**src/rtl/branch_predictor_if.sv**
```systemverilog
// Bus between the core and the branch direction predictor.
// master: the core side (fetch/EX drive PC and resolve data, receive
// prediction and redirect). slave: the predictor itself.
interface branch_predictor_if #(
    parameter int XLEN = 32
);
    logic [XLEN-1:0] f_pc;
    logic            f_pred_taken;
    logic            ex_valid;
    logic            ex_is_branch;
    logic            ex_stall;
    logic [XLEN-1:0] ex_pc;
    logic [XLEN-1:0] ex_target;
    logic            ex_pred_taken;
    logic            ex_branch_taken;
    logic            redirect_valid;
    logic [XLEN-1:0] redirect_pc;

    modport master (
        output f_pc, ex_valid, ex_is_branch, ex_stall, ex_pc, ex_target,
               ex_pred_taken, ex_branch_taken,
        input  f_pred_taken, redirect_valid, redirect_pc
    );

    modport slave (
        input  f_pc, ex_valid, ex_is_branch, ex_stall, ex_pc, ex_target,
               ex_pred_taken, ex_branch_taken,
        output f_pred_taken, redirect_valid, redirect_pc
    );
endinterface

```
**src/rtl/branch_predictor.sv**
```systemverilog
// Branch direction predictor with mispredict resolver.
// Table of 2-bit saturating counters indexed by pc[IDX_W+1:2]; fetch reads
// it combinationally, EX trains it and raises a registered one-cycle
// redirect on a mispredict. While a redirect is out, the EX instruction is
// wrong-path and is ignored.
// Optional feature macro: BP_STATS_EN adds saturating resolve/mispredict
// counters (stat_branches, stat_mispredicts).
module branch_predictor #(
    parameter int XLEN        = 32,
    parameter int BHT_ENTRIES = 64
) (
    input  logic               clk,
    input  logic               rst,
    branch_predictor_if.slave  bp
`ifdef BP_STATS_EN
    ,
    output logic [31:0]        stat_branches,
    output logic [31:0]        stat_mispredicts
`endif
);
    localparam int IDX_W = $clog2(BHT_ENTRIES);

    logic [1:0]      r_bht [BHT_ENTRIES];
    logic            r_redirect_valid;
    logic [XLEN-1:0] r_redirect_pc;

    logic [IDX_W-1:0] w_f_idx;
    logic [IDX_W-1:0] w_ex_idx;
    logic             w_res;
    logic             w_mis;
    logic [1:0]       w_ctr_next;
    logic [XLEN-1:0]  w_redirect_pc_next;
    logic             w_unused_bits;

    // Saturating 2-bit counter step toward the resolved direction.
    function automatic logic [1:0] ctr_step(input logic [1:0] ctr, input logic taken);
        logic [1:0] nxt;
        nxt = ctr;
        if (taken) begin
            if (ctr != 2'b11) nxt = ctr + 2'b01;
            else              nxt = ctr;
        end else begin
            if (ctr != 2'b00) nxt = ctr - 2'b01;
            else              nxt = ctr;
        end
        return nxt;
    endfunction

    assign w_f_idx  = bp.f_pc[IDX_W+1:2];
    assign w_ex_idx = bp.ex_pc[IDX_W+1:2];

    // PC low bits and fetch PC bits above the index never select anything.
    assign w_unused_bits = ^{bp.f_pc[1:0], bp.f_pc[XLEN-1:IDX_W+2]};

    // Resolve/mispredict qualification and next-state values for table and redirect.
    always_comb begin
        w_res              = 1'b0;
        w_mis              = 1'b0;
        w_ctr_next         = r_bht[w_ex_idx];
        w_redirect_pc_next = r_redirect_pc;
        w_res = bp.ex_valid & bp.ex_is_branch & ~bp.ex_stall & ~r_redirect_valid;
        w_mis = w_res & (bp.ex_branch_taken != bp.ex_pred_taken);
        w_ctr_next = ctr_step(r_bht[w_ex_idx], bp.ex_branch_taken);
        if (bp.ex_branch_taken) begin
            w_redirect_pc_next = bp.ex_target;
        end else begin
            w_redirect_pc_next = bp.ex_pc + XLEN'(4);
        end
    end

    // Counter table: reset to weakly not-taken, train the EX entry on resolve.
    always_ff @(posedge clk) begin
        if (rst) begin
            for (int i = 0; i < BHT_ENTRIES; i++) begin
                r_bht[i] <= 2'b01;
            end
        end else if (w_res) begin
            r_bht[w_ex_idx] <= w_ctr_next;
        end
    end

    // Redirect register: one-cycle pulse after a mispredict; PC holds otherwise.
    always_ff @(posedge clk) begin
        if (rst) begin
            r_redirect_valid <= 1'b0;
            r_redirect_pc    <= '0;
        end else begin
            r_redirect_valid <= w_mis;
            if (w_mis) begin
                r_redirect_pc <= w_redirect_pc_next;
            end
        end
    end

    assign bp.f_pred_taken   = r_bht[w_f_idx][1];
    assign bp.redirect_valid = r_redirect_valid;
    assign bp.redirect_pc    = r_redirect_pc;

`ifdef BP_STATS_EN
    logic [31:0] r_stat_branches;
    logic [31:0] r_stat_mispredicts;

    // Saturating event counters for resolved branches and mispredicts.
    always_ff @(posedge clk) begin
        if (rst) begin
            r_stat_branches    <= 32'd0;
            r_stat_mispredicts <= 32'd0;
        end else begin
            if (w_res && (r_stat_branches != 32'hFFFF_FFFF)) begin
                r_stat_branches <= r_stat_branches + 32'd1;
            end
            if (w_mis && (r_stat_mispredicts != 32'hFFFF_FFFF)) begin
                r_stat_mispredicts <= r_stat_mispredicts + 32'd1;
            end
        end
    end

    assign stat_branches    = r_stat_branches;
    assign stat_mispredicts = r_stat_mispredicts;
`endif
endmodule

```
**src/flat_wrapper.sv**
```systemverilog
// flat-port wrapper written by rule: the top's interface ports become plain ports
module branch_predictor_flat 
#(
    parameter int XLEN        = 32,
    parameter int BHT_ENTRIES = 64
)
  (clk, rst, bp_f_pc, bp_ex_valid, bp_ex_is_branch, bp_ex_stall, bp_ex_pc, bp_ex_target, bp_ex_pred_taken, bp_ex_branch_taken, bp_f_pred_taken, bp_redirect_valid, bp_redirect_pc);
  branch_predictor_if #(.XLEN(XLEN)) bp_i ();
  input  logic clk;
  input  logic rst;
  input wire logic [$bits(bp_i.f_pc)-1:0] bp_f_pc;
  input wire logic [$bits(bp_i.ex_valid)-1:0] bp_ex_valid;
  input wire logic [$bits(bp_i.ex_is_branch)-1:0] bp_ex_is_branch;
  input wire logic [$bits(bp_i.ex_stall)-1:0] bp_ex_stall;
  input wire logic [$bits(bp_i.ex_pc)-1:0] bp_ex_pc;
  input wire logic [$bits(bp_i.ex_target)-1:0] bp_ex_target;
  input wire logic [$bits(bp_i.ex_pred_taken)-1:0] bp_ex_pred_taken;
  input wire logic [$bits(bp_i.ex_branch_taken)-1:0] bp_ex_branch_taken;
  output wire logic [$bits(bp_i.f_pred_taken)-1:0] bp_f_pred_taken;
  output wire logic [$bits(bp_i.redirect_valid)-1:0] bp_redirect_valid;
  output wire logic [$bits(bp_i.redirect_pc)-1:0] bp_redirect_pc;
  assign bp_i.f_pc = bp_f_pc;
  assign bp_i.ex_valid = bp_ex_valid;
  assign bp_i.ex_is_branch = bp_ex_is_branch;
  assign bp_i.ex_stall = bp_ex_stall;
  assign bp_i.ex_pc = bp_ex_pc;
  assign bp_i.ex_target = bp_ex_target;
  assign bp_i.ex_pred_taken = bp_ex_pred_taken;
  assign bp_i.ex_branch_taken = bp_ex_branch_taken;
  assign bp_f_pred_taken = bp_i.f_pred_taken;
  assign bp_redirect_valid = bp_i.redirect_valid;
  assign bp_redirect_pc = bp_i.redirect_pc;
  branch_predictor #(.XLEN(XLEN), .BHT_ENTRIES(BHT_ENTRIES)) u_core (.clk(clk), .rst(rst), .bp(bp_i));
endmodule
```
**config.mk**
```make
export PLATFORM = ihp-sg13g2
export DESIGN_NAME = branch_predictor_flat
export DESIGN_NICKNAME = d
export VERILOG_FILES = /design/src/rtl/branch_predictor_if.sv /design/src/rtl/branch_predictor.sv /design/src/flat_wrapper.sv
export SDC_FILE = /design/constraint.sdc
export NUM_CORES = 1
export LEC_CHECK = 0
export ABC_CLOCK_PERIOD_IN_PS = 3900
export BUFFER_PORTS_ARGS = -buffer_cell sg13g2_buf_2
export CORE_MARGIN = 22
export CORE_UTILIZATION = 45
export DETAILED_ROUTE_END_ITERATION = 8
export GPL_TIMING_DRIVEN = 0
export SKIP_LAST_GASP = 1
export SLEW_MARGIN = 25
export SYNTH_ARGS = -nofsm -noshare
export SYNTH_HDL_FRONTEND = slang
export SYNTH_SLANG_ARGS = --single-unit
export TNS_END_PERCENT = 100
```
**constraint.sdc**
```tcl
create_clock -name clk -period 3.9 [get_ports clk]
set_input_delay 0.78 -clock clk [delete_from_list [all_inputs] [get_ports clk]]
set_output_delay 0.78 -clock clk [all_outputs]
set_load 0.005 [all_outputs]
```
# Word-level counts from Yosys, hierarchy flattened
# Memories as Yosys holds them, arrays and structs flattened.
# Cells that the tools add are included.
# word_totals
register_bits	33
latch_bits	0
mem_bits_rw	128
romBits	0
input_bits	103
output_inout_bits	34
word_cells	28
mem_count	1
# mem_list
name	words	width	rd	rd_clocked_by_memory_dff	wr	line_no	source
u_core.r_bht	64	2	2	0	64	branch_predictor.sv:23	logic [1:0] r_bht [BHT_ENTRIES];
# classes
n_addsub	3
mul	0
div	0
magnitude_cmp	0
n_eq_ne	2
shift	0
n_mux	12
bitwise	6
n_reduce_logical	2
# ops
op	count
$add A32 B3 Y32 const B	1
$mux W32	1
$mux W2	4
$mux W1	6
$mux W6	1
$and A1 B1 Y1	4
$add A2 B1 Y2 const B	1
$ne A2 B2 Y1 const B	1
$not A1 Y1	2
$reduce_bool A2 Y1	1
$reduce_or A2 Y1	1
$sub A2 B1 Y2 const B	1
$ne A1 B1 Y1	1

# Depth between registers and ports, before layout
# Gate-level depths: netlist of the first run.
# logic_depth
depth_word	8
ltp_mapped	13
depth_no_buf	7

# Worst setup path before layout of the first run
# OpenSTA, ideal clock, no wires.
# synth_timing
path_kind	input port to output port
from	input bp_f_pc[4]
to	output bp_f_pred_taken
arrival_time_ns	1.940
required_ns	3.120
setup_slack_ns	1.180
stages	5
n_path_buf	2
path_cell_list	buf_1 -> buf_1 -> mux4_1 -> mux4_1 -> mux4_1
# synth_between
elab_chain_cells	1
# synth_rtl
item	line_no	source
start, declared	flat_wrapper.sv:11	input wire logic [$bits(bp_i.f_pc)-1:0] bp_f_pc;
$mem_v2 Z64 W2	--	
end, declared	flat_wrapper.sv:19	output wire logic [$bits(bp_i.f_pred_taken)-1:0] bp_f_pred_taken;
# No other way between the ends.

==> results.yml, run 1 <==
timing:
  worstMarginPinSlew_ns: 0.562
  hold_viol_final: 0
  setup_viol: 0
  fmax_mhz: 281
  slew_headroom_pct: 77.6
  min_period_ns: 3.56
  fin_ws_ns: 0.338
  finalSetupTns_ns: 0
  slew_viol_final: 0
  final.setup_skew_ns: 0.00876
  fin_crit_sh_pct: 91.3
  rsz0062_at_grt: "false"
  drv_fanout: 1
worst_setup_path:
  worst-path-max-fanout: 8
  r2r_end: "u_core.r_bht[47][1]$_SDFFCE_PN0P_"
  rr_startpoint: "u_core.r_bht[20][0]$_SDFFCE_PN1P_"
  r2r_slack_ns: 1.55
  r2r_cells: 12
  worstSetupStartpointType: "primary input"
  startpoint: "bp_ex_pc[4]"
  endpoint_kind: "flip-flop"
  crit_path_end: "u_core.r_bht[47][1]$_SDFFCE_PN0P_"
  cp_data_required_time_ns: 4.15
  worstSetupPathType: "in2reg"
  arrival_ns: 3.81
power:
  swShare_pct: 19.5
  p_seq_share_pct: 49.0
  power_frac_comb_pct: 9.8
  clockPowerShare_pct: 41.2
  leakage_nw: 1280
  vdd_drop_max_v: 0.00343
  switchingPower_mw: 0.858
  p_int_mw: 3.54
  power.density_mw_per_mm2: 187
global_route:
  grt_first_pass_wirelength_um: 82100
  grt_max_degree: 17
  antenna_found_initial: 0
  grt_pass1_vias: 10600
  overflow: 0
  track_usage_pct: 12.0
routing:
  drt_iter0_markers: 989
  vias_per_cell: 6.70
  final_antenna_net_count: 0
  post-route-drc-count: 0
  routed_wl_um: 56300
  dr_total_vias: 10900
  wire_per_inst_um: 34.5
  dr.pass1.iters: 5
layout:
  fin_area_mm2: 0.0235
  n_fill_cell: 2340
  utilization_pct: 55.9
  final_common_cell: "buf_1"
  area_delta_synth_final_pct: 22.8
  multiInputGateArea_mm2: 0.00990
  seq_area_mm2: 0.00789
  nets: 1737
  layout-drive-gt1-share_pct: 13.7
  final_cell_mix: "buf_1, dfrbpq_1, tiehi"
  n_antenna_cell: 0
placed_design:
  dp_hpwl_um: 43400
  dpl_cell_area_mm2: 0.0220
  place_worst_setup_slack_ns: 0.00934
  gp_routability_congestion: 0.513
  place.port_buffers: 101
synth:
  synthFlopType: "dfrbpq_1"
  synth_area_leaders: "dfrbpq_1, o21ai_1, mux4_1"
  synth_top_cell_by_area: "dfrbpq_1"
  synth_top_area_share_pct: 41.3
  ys_ff_latch: 161
  syn_inst: 1215
  syn_avg_cell_area_um2: 15.7
  syn-cell-area_mm2: 0.0191
  yosys_warnings: 1
  ys_types: 35
  synth-seq-area-share_pct: 41.3
clocking:
  numCtsBuffers: 49
  cts_tree: "done"
  cts_root_buf: "buf_8"
  cts_max_level: 5
  postCtsHoldBufs: 0
  cts_setup_buffers: 0
  cts.repair.resized: 0
  clock_latency_ns: 0.38
  clk_pin_slew_worst_paths_ns: 0.03
  clock_path_buffers: 3
  cts.sinks: 161
die:
  taps: 0
  dieArea_mm2: 0.0626
  num_rows: 54
  die_width_um: 250
  io_pins: 137
  initial_core_util_pct: 45.5
  core_area_mm2: 0.0420
  die_y_um: 250
job:
  drv_cap: 0
status:
  violations: "max-fanout violations"
  status: "finished with violations"
min_path:
  holdCritPathClass: "reg2reg"
## how the worst min path moves through the flow
stage / start / to / slack [ns] / cells past startpoint
after floorplan: u_core.bp.redirect_pc[10]$_SDFFE_PP0P_ / u_core.bp.redirect_pc[10]$_SDFFE_PP0P_ / 0.28 / 2
after global placement: u_core.bp.redirect_pc[15]$_SDFFE_PP0P_ / u_core.bp.redirect_pc[15]$_SDFFE_PP0P_ / 0.28 / 2
after detailed placement: u_core.bp.redirect_pc[17]$_SDFFE_PP0P_ / u_core.bp.redirect_pc[17]$_SDFFE_PP0P_ / 0.28 / 2
after CTS: u_core.bp.redirect_pc[17]$_SDFFE_PP0P_ / u_core.bp.redirect_pc[17]$_SDFFE_PP0P_ / 0.29 / 2
after global routing: u_core.bp.redirect_pc[17]$_SDFFE_PP0P_ / u_core.bp.redirect_pc[17]$_SDFFE_PP0P_ / 0.30 / 2
final: u_core.bp.redirect_pc[17]$_SDFFE_PP0P_ / u_core.bp.redirect_pc[17]$_SDFFE_PP0P_ / 0.29 / 2
## per-stage QoR
step / power, mW / cells / hold slack [ns]
floorplan: 2.43 / 1375 / 0.281
global placement: 2.55 / 1476 / 0.282
detailed placement: 2.59 / 1583 / 0.284
CTS: 4.39 / 1633 / 0.291
global route: 4.50 / 1633 / 0.305
finish: 4.40 / 1633 / 0.288
## routing by layer
metal   track usage, %  share of wire (%)  routed length [um]
Metal2            29.5                 47               26500
Metal3            18.6                 44               24500
Metal4            1.12                9.1                5120
Metal5               0               0.23                 131
## power groups by stage
| stage | registers, mW | logic [mW] | clock network [mW] |
|---|---|---|---|
| after global placement | 2.17 | 0.379 | 0 |
| final | 2.16 | 0.431 | 1.81 |
| after detailed placement | 2.18 | 0.419 | 0 |
| after global routing | 2.16 | 0.462 | 1.89 |
| after CTS | 2.16 | 0.422 | 1.81 |
| after floorplan | 2.17 | 0.253 | 0 |
## cells in the mapped netlist, drive strengths merged, types with 6 or more instances
cell	count
nand3	17
and3	11
a21oi	92
nand3b	70
nor2b	15
buf	126
a221oi	16
and2	26
o21ai	159
nand4	11
mux2	26
a22oi	73
dfrbpq	161
nor3	13
inv	11
nor2	155
xnor2	22
nand2	136
xor2	6
a21o	6
nor4	7
nand2b	12
mux4	37
## cells by family after synthesis
kind of cell / count (synthesis) / share of synthesized area [%]
compound gates: 346 / 17.7
mux: 63 / 9.84
other cells: 1 / 0.0380
xor+xnor: 28 / 2.13
buf+inv: 137 / 6.88
simple gates: 479 / 22.2
flops: 161 / 41.3
## cell type report
type	count	share of cell area (%)
flip-flops and latches	161	33.6
plain buffers	126	5.35
clock inverters	1	0.0232
tie cells	161	4.98
repair buffers	208	7.21
clock buffers	49	6.41
multi-input cells	916	42.2
inverters	11	0.255
## state kept, by name, indices dropped and copies added (netlist names)
register,cells
u_core.bp.redirect_pc,32
u_core.bp.redirect_valid,1
u_core.r_bht,128
## worst max-delay path, stage by stage
cell     delay, ns
buf_8         0.06
buf_1         0.36
buf_8         0.19
buf_1         0.35
mux4_1        0.23
mux2_1        0.14
a22oi_1       0.13
nand3_1       0.24
or4_1         0.26
buf_1         0.09
a21oi_1       0.08
buf_4         0.12
buf_1         0.27
buf_2         0.18
buf_1         0.22
o21ai_1       0.11
No activity file was read; power rests on OpenSTA's default activity.
==> inputs of run 2 (changes only) <==
Settings changed: CORE_MARGIN 22 to default, CORE_UTILIZATION 45 to 49, PLACE_DENSITY from default to 0.7.
==> run 2 against run 1 <==
- the flow still finishes with violations (max-fanout violations)
- largest power group unchanged
- core utilization grew 6.0 points
- final area unchanged
- final cell count stayed put
- flip-flop and latch count unchanged
- critical path depth down 1
==> results.yml, run 2 (synthesized netlist as in run 1, its figures left out) <==
global_route:
  overflow: 0
  track_usage_pct: 13.5
  grt_max_degree: 17
  grt_pass1_vias: 10700
  grt_first_pass_wirelength_um: 81600
  antenna_found_initial: 0
layout:
  n_fill_cell: 2028
  final_common_cell: "buf_1"
  largest_register: "u_core.r_bht"
  layout-drive-gt1-share_pct: 13.7
  stdcell_count: 1633
  area_delta_synth_final_pct: 22.8
  utilization_pct: 61.9
  largest_register_ffs: 128
  final_cell_mix: "buf_1, dfrbpq_1, tiehi"
  nets: 1737
  n_antenna_cell: 0
min_path:
  holdCritPathClass: "reg2reg"
clocking:
  cts_setup_buffers: 0
  postCtsHoldBufs: 0
  clock_path_buffers: 3
  cts_root_buf: "buf_8"
  cts.sinks: 161
  clk_pin_slew_worst_paths_ns: 0.03
  cts_max_level: 5
  clock_latency_ns: 0.38
  cts_tree: "done"
  numCtsBuffers: 49
  cts.repair.resized: 0
timing:
  fmax_mhz: 286
  setup_viol: 0
  slew_viol_final: 0
  min_period_ns: 3.50
  final.setup_skew_ns: 0.00824
  fin_crit_sh_pct: 89.8
  slew_headroom_pct: 76.4
  hold_viol_final: 0
  rsz0062_at_grt: "false"
  finalSetupTns_ns: 0
  drv_fanout: 1
  worstMarginPinSlew_ns: 0.591
routing:
  dr.pass1.iters: 5
  metal3_length_um: 25200
  final_antenna_net_count: 0
  wl_metal4_um: 4730
  dr_total_vias: 10900
  post-route-drc-count: 0
  drt_iter0_markers: 845
  routed_wl_um: 55600
  wire_per_inst_um: 34.0
  wirelength_metal2_um: 25200
  vias_per_cell: 6.65
die:
  taps: 0
  initial_core_util_pct: 50.4
  num_rows: 51
  io_pins: 137
  die_width_um: 233
  dieArea_mm2: 0.0541
  core_area_mm2: 0.0379
  die_y_um: 233
worst_setup_path:
  worst-path-max-fanout: 8
  arrival_ns: 3.73
  worstSetupStartpointType: "primary input"
  cp_data_required_time_ns: 4.13
  endpoint_kind: "flip-flop"
  worstSetupPathType: "in2reg"
job:
  drv_cap: 0
status:
  status: "finished with violations"
  violations: "max-fanout violations"
power:
  leakage_nw: 1030
  clockPowerShare_pct: 41.0
  vdd_drop_max_v: 0.00519
  power_frac_comb_pct: 9.8
  swShare_pct: 19.2
  p_int_mw: 3.54
  p_seq_share_pct: 49.3
  switchingPower_mw: 0.839
  power.density_mw_per_mm2: 187
placed_design:
  gp_routability_congestion: 0.515
  place.port_buffers: 101
  dpl.cell_count: 1583
  dp_hpwl_um: 42500
## run 2: power by group through the flow
| stage | registers (mW) | logic, mW | clock network [mW] |
|---|---|---|---|
| final | 2.16 | 0.429 | 1.79 |
| after global routing | 2.16 | 0.458 | 1.87 |
| after CTS | 2.16 | 0.418 | 1.79 |
| after detailed placement | 2.18 | 0.415 | 0 |
| after global placement | 2.17 | 0.375 | 0 |
| after floorplan | 2.17 | 0.253 | 0 |
## run 2: area by class of cell
| cell class | instances | area [um2] | area share (%) |
|---|---|---|---|
| buffer | 126 | 1260 | 5.35 |
| clock buffer | 49 | 1500 | 6.41 |
| clock inverter | 1 | 5.44 | 0.0232 |
| inverter | 11 | 59.9 | 0.255 |
| multi-input combinational | 916 | 9900 | 42.2 |
| sequential | 161 | 7890 | 33.6 |
| tie | 161 | 1170 | 4.98 |
| timing repair buffer | 208 | 1690 | 7.21 |
## run 2: routing by layer
metal	global-route usage, %	share of wire, %	up-vias
Metal1	-	-	5170
Metal2	31.2	45	5068
Metal3	22.1	45	576
Metal4	1.26	8.5	41
Metal5	0.345	0.95	-
## run 2: worst max-delay path: stages
cell     delay (ns)
buf_8          0.06
buf_1          0.33
buf_8          0.18
buf_1          0.35
mux4_1         0.23
mux2_1         0.14
a22oi_1        0.18
nand3_1        0.18
nor4_2         0.20
buf_4          0.16
buf_1          0.31
buf_1          0.19
buf_1          0.20
a21oi_1        0.11
a22oi_1        0.11
## run 2: stage by stage
stage | cell area [um2] | total power [mW] | hold WS [ns] | setup slack, ns
floorplan | 20300 | 2.43 | 0.281 | 1.18
global placement | 21200 | 2.55 | 0.282 | 0.696
detailed placement | 22000 | 2.59 | 0.288 | 0.0797
CTS | 23500 | 4.37 | 0.296 | 0.464
global route | 23500 | 4.48 | 0.312 | 0.268
finish | 23500 | 4.38 | 0.297 | 0.400
## run 2: final timing paths
path / startpoint / to / slack, ns / depth (start not counted)
worst min-delay path: u_core.bp.redirect_pc[12]$_SDFFE_PP0P_ / u_core.bp.redirect_pc[12]$_SDFFE_PP0P_ / 0.30 / 2
worst max-delay path: bp_ex_pc[4] / u_core.r_bht[54][0]$_SDFFCE_PN1P_ / 0.40 / 15
worst max register to register: u_core.r_bht[21][0]$_SDFFCE_PN1P_ / u_core.r_bht[54][0]$_SDFFCE_PN1P_ / 1.59 / 11
worst min register to register: u_core.bp.redirect_pc[12]$_SDFFE_PP0P_ / u_core.bp.redirect_pc[12]$_SDFFE_PP0P_ / 0.30 / 2
==> inputs of run 3 (changes only) <==
Settings changed: CORE_MARGIN from default to 20.
==> run 3 against run 2 <==
- the flow still finishes with violations (max-fanout violations)
- routed wire length rose by 0.80%
- first-iteration DRC count shrank 0.47%
- critical path type unchanged
- flip-flop and latch count is the same
- sequential power about the same
- critical path depth increased by 2
- via count is 0.51% higher
- core utilization decreased by 0.15 points
- critical endpoint is now u_core.r_bht[42][0]$_SDFFCE_PN1P_
- die area up 4.3%
- power is 0.13% lower
==> results.yml, run 3 (synthesized netlist as in run 1, its figures left out) <==
worst_setup_path:
  worst-path-buf-inv: 11
  rr_startpoint: "u_core.r_bht[23][0]$_SDFFCE_PN1P_"
  worstSetupStartpointType: "primary input"
  path_cells: "buf_8 -> buf_1 -> buf_2 -> buf_1 -> buf_2 -> buf_1 -> o21ai_1 -> a221oi_1 -> a22oi_1 -> nand4_1 -> buf_2 -> buf_2 -> buf_1 -> buf_2 -> buf_1 -> a21oi_1 -> a22oi_1"
  endpoint_kind: "flip-flop"
  cp_top_family: "buffers and inverters"
  r2r_end: "u_core.r_bht[42][0]$_SDFFCE_PN1P_"
  r2r_slack_ns: 1.58
  cp.depth: 17
  cp_data_required_time_ns: 4.14
  worst-path-max-fanout: 8
  worstSetupPathType: "in2reg"
  arrival_ns: 3.84
  cpMaxStageDelayCell: "buf_1"
  r2r_cells: 11
  crit_path_max_incr_delay_ns: 0.33
status:
  violations: "max-fanout violations"
  status: "finished with violations"
power:
  swShare_pct: 19.0
  power.density_mw_per_mm2: 186
  p_int_mw: 3.54
  leakage_nw: 1030
  power_frac_comb_pct: 9.9
  p_seq_share_pct: 49.3
  vdd_drop_max_v: 0.00279
  switchingPower_mw: 0.833
  clockPowerShare_pct: 40.8
global_route:
  grt_busiest_layer: "Metal2"
  use_metal4_pct: 1.14
  track_usage_pct: 13.1
  overflow: 0
  grt_first_pass_wirelength_um: 81500
  gr-usage-metal2_pct: 30.2
  grt_max_degree: 17
  antenna_found_initial: 0
  use_metal3_pct: 21.9
  grt_pass1_vias: 10600
timing:
  slew_headroom_pct: 76.0
  min_period_ns: 3.60
  setup_viol: 0
  drv_fanout: 1
  worstMarginPinSlew_ns: 0.602
  final.setup_skew_ns: 0.00612
  hold_viol_final: 0
  rsz0062_at_grt: "false"
  fin_crit_sh_pct: 92.2
  slew_viol_final: 0
  hold_ws_ns: 0.296
  fmax_mhz: 278
  finalSetupTns_ns: 0
clocking:
  clock_latency_ns: 0.38
  clk_pin_slew_worst_paths_ns: 0.03
  cts_root_buf: "buf_8"
  postCtsHoldBufs: 0
  cts_setup_buffers: 0
  cts.sinks: 161
  cts_max_level: 5
  numCtsBuffers: 49
  cts.repair.resized: 0
  clock_path_buffers: 3
  cts_tree: "done"
die:
  num_rows: 51
  io_pins: 137
  die_width_um: 238
  initial_core_util_pct: 50.3
  die_y_um: 238
  dieArea_mm2: 0.0564
  core_area_mm2: 0.0380
  taps: 0
layout:
  nets: 1737
  largest_register_ffs: 128
  area_delta_synth_final_pct: 22.8
  final_cell_mix: "buf_1, dfrbpq_1, tiehi"
  largest_register: "u_core.r_bht"
  stdcell_count: 1633
  final_common_cell: "buf_1"
  n_antenna_cell: 0
  layout-drive-gt1-share_pct: 13.7
placed_design:
  place.port_buffers: 101
  dp_hpwl_um: 42900
  gp_routability_congestion: 0.495
  dpl.cell_count: 1583
routing:
  drt_iter0_markers: 841
  final_antenna_net_count: 0
  dr_total_vias: 10900
  dr.pass1.iters: 5
  metal3_length_um: 25700
  wire_per_inst_um: 34.3
  routed_wl_um: 56000
  vias_per_cell: 6.68
  post-route-drc-count: 0
  wl_metal4_um: 4400
  wirelength_metal2_um: 25500
min_path:
  worstHoldPathCells: 2
  min_to: "u_core.bp.redirect_pc[12]$_SDFFE_PP0P_"
  holdCritStartpoint: "u_core.bp.redirect_pc[12]$_SDFFE_PP0P_"
  holdCritPathClass: "reg2reg"
job:
  drv_cap: 0
==> run 3: layout make-up <==
cell class	instances	area [um2]
inverter	11	59.9
tie	161	1170
sequential	161	7890
buffer	126	1260
clock inverter	1	5.44
multi-input combinational	916	9900
timing repair buffer	208	1690
clock buffer	49	1500
fill	2034	14600
==> run 3: how the worst max path moves through the flow <==
stage / slack, ns / startpoint / end
2_1_floorplan: 1.18 / bp_f_pc[4] / bp_f_pred_taken
3_5_place_dp: 0.07 / bp_ex_pc[4] / u_core.r_bht[45][0]$_SDFFCE_PN1P_
5_1_grt: 0.21 / bp_ex_pc[4] / u_core.r_bht[45][0]$_SDFFCE_PN1P_
4_1_cts: 0.43 / bp_ex_pc[4] / u_core.r_bht[42][0]$_SDFFCE_PN1P_
6_report: 0.30 / bp_ex_pc[4] / u_core.r_bht[42][0]$_SDFFCE_PN1P_
3_3_place_gp: 0.69 / bp_f_pc[4] / bp_f_pred_taken
==> run 3: power groups by stage <==
stage | Sequential (mW) | Clock [mW] | Combinational [mW]
6_report | 2.16 | 1.78 | 0.434
5_1_grt | 2.16 | 1.86 | 0.461
4_1_cts | 2.16 | 1.78 | 0.420
3_5_place_dp | 2.18 | 0 | 0.419
3_3_place_gp | 2.17 | 0 | 0.377
2_1_floorplan | 2.17 | 0 | 0.253
==> run 3: routing by layer <==
metal   up-vias  part of all wire [%]
Metal5        -                  0.72
Metal4       32                   7.8
Metal3      616                    46
Metal2     5094                    46
Metal1     5168                     -
==> run 3: metrics by stage <==
stage / power, mW / worst slack, ns / utilization, % / instance area [um2]
3_5_place_dp: 2.59 / 0.0715 / 57.8 / 22000
5_1_grt: 4.47 / 0.206 / 61.7 / 23500
2_1_floorplan: 2.43 / 1.18 / - / 20300
6_report: 4.38 / 0.303 / 61.7 / 23500
3_3_place_gp: 2.55 / 0.695 / 55.7 / 21200
4_1_cts: 4.36 / 0.434 / 61.7 / 23500
==> run 3: tightest hold or removal path, cell delays in order (launching register included) <==
cell	delay, ns
dfrbpq_1	0.17
nand2_1	0.04
a21oi_1	0.05
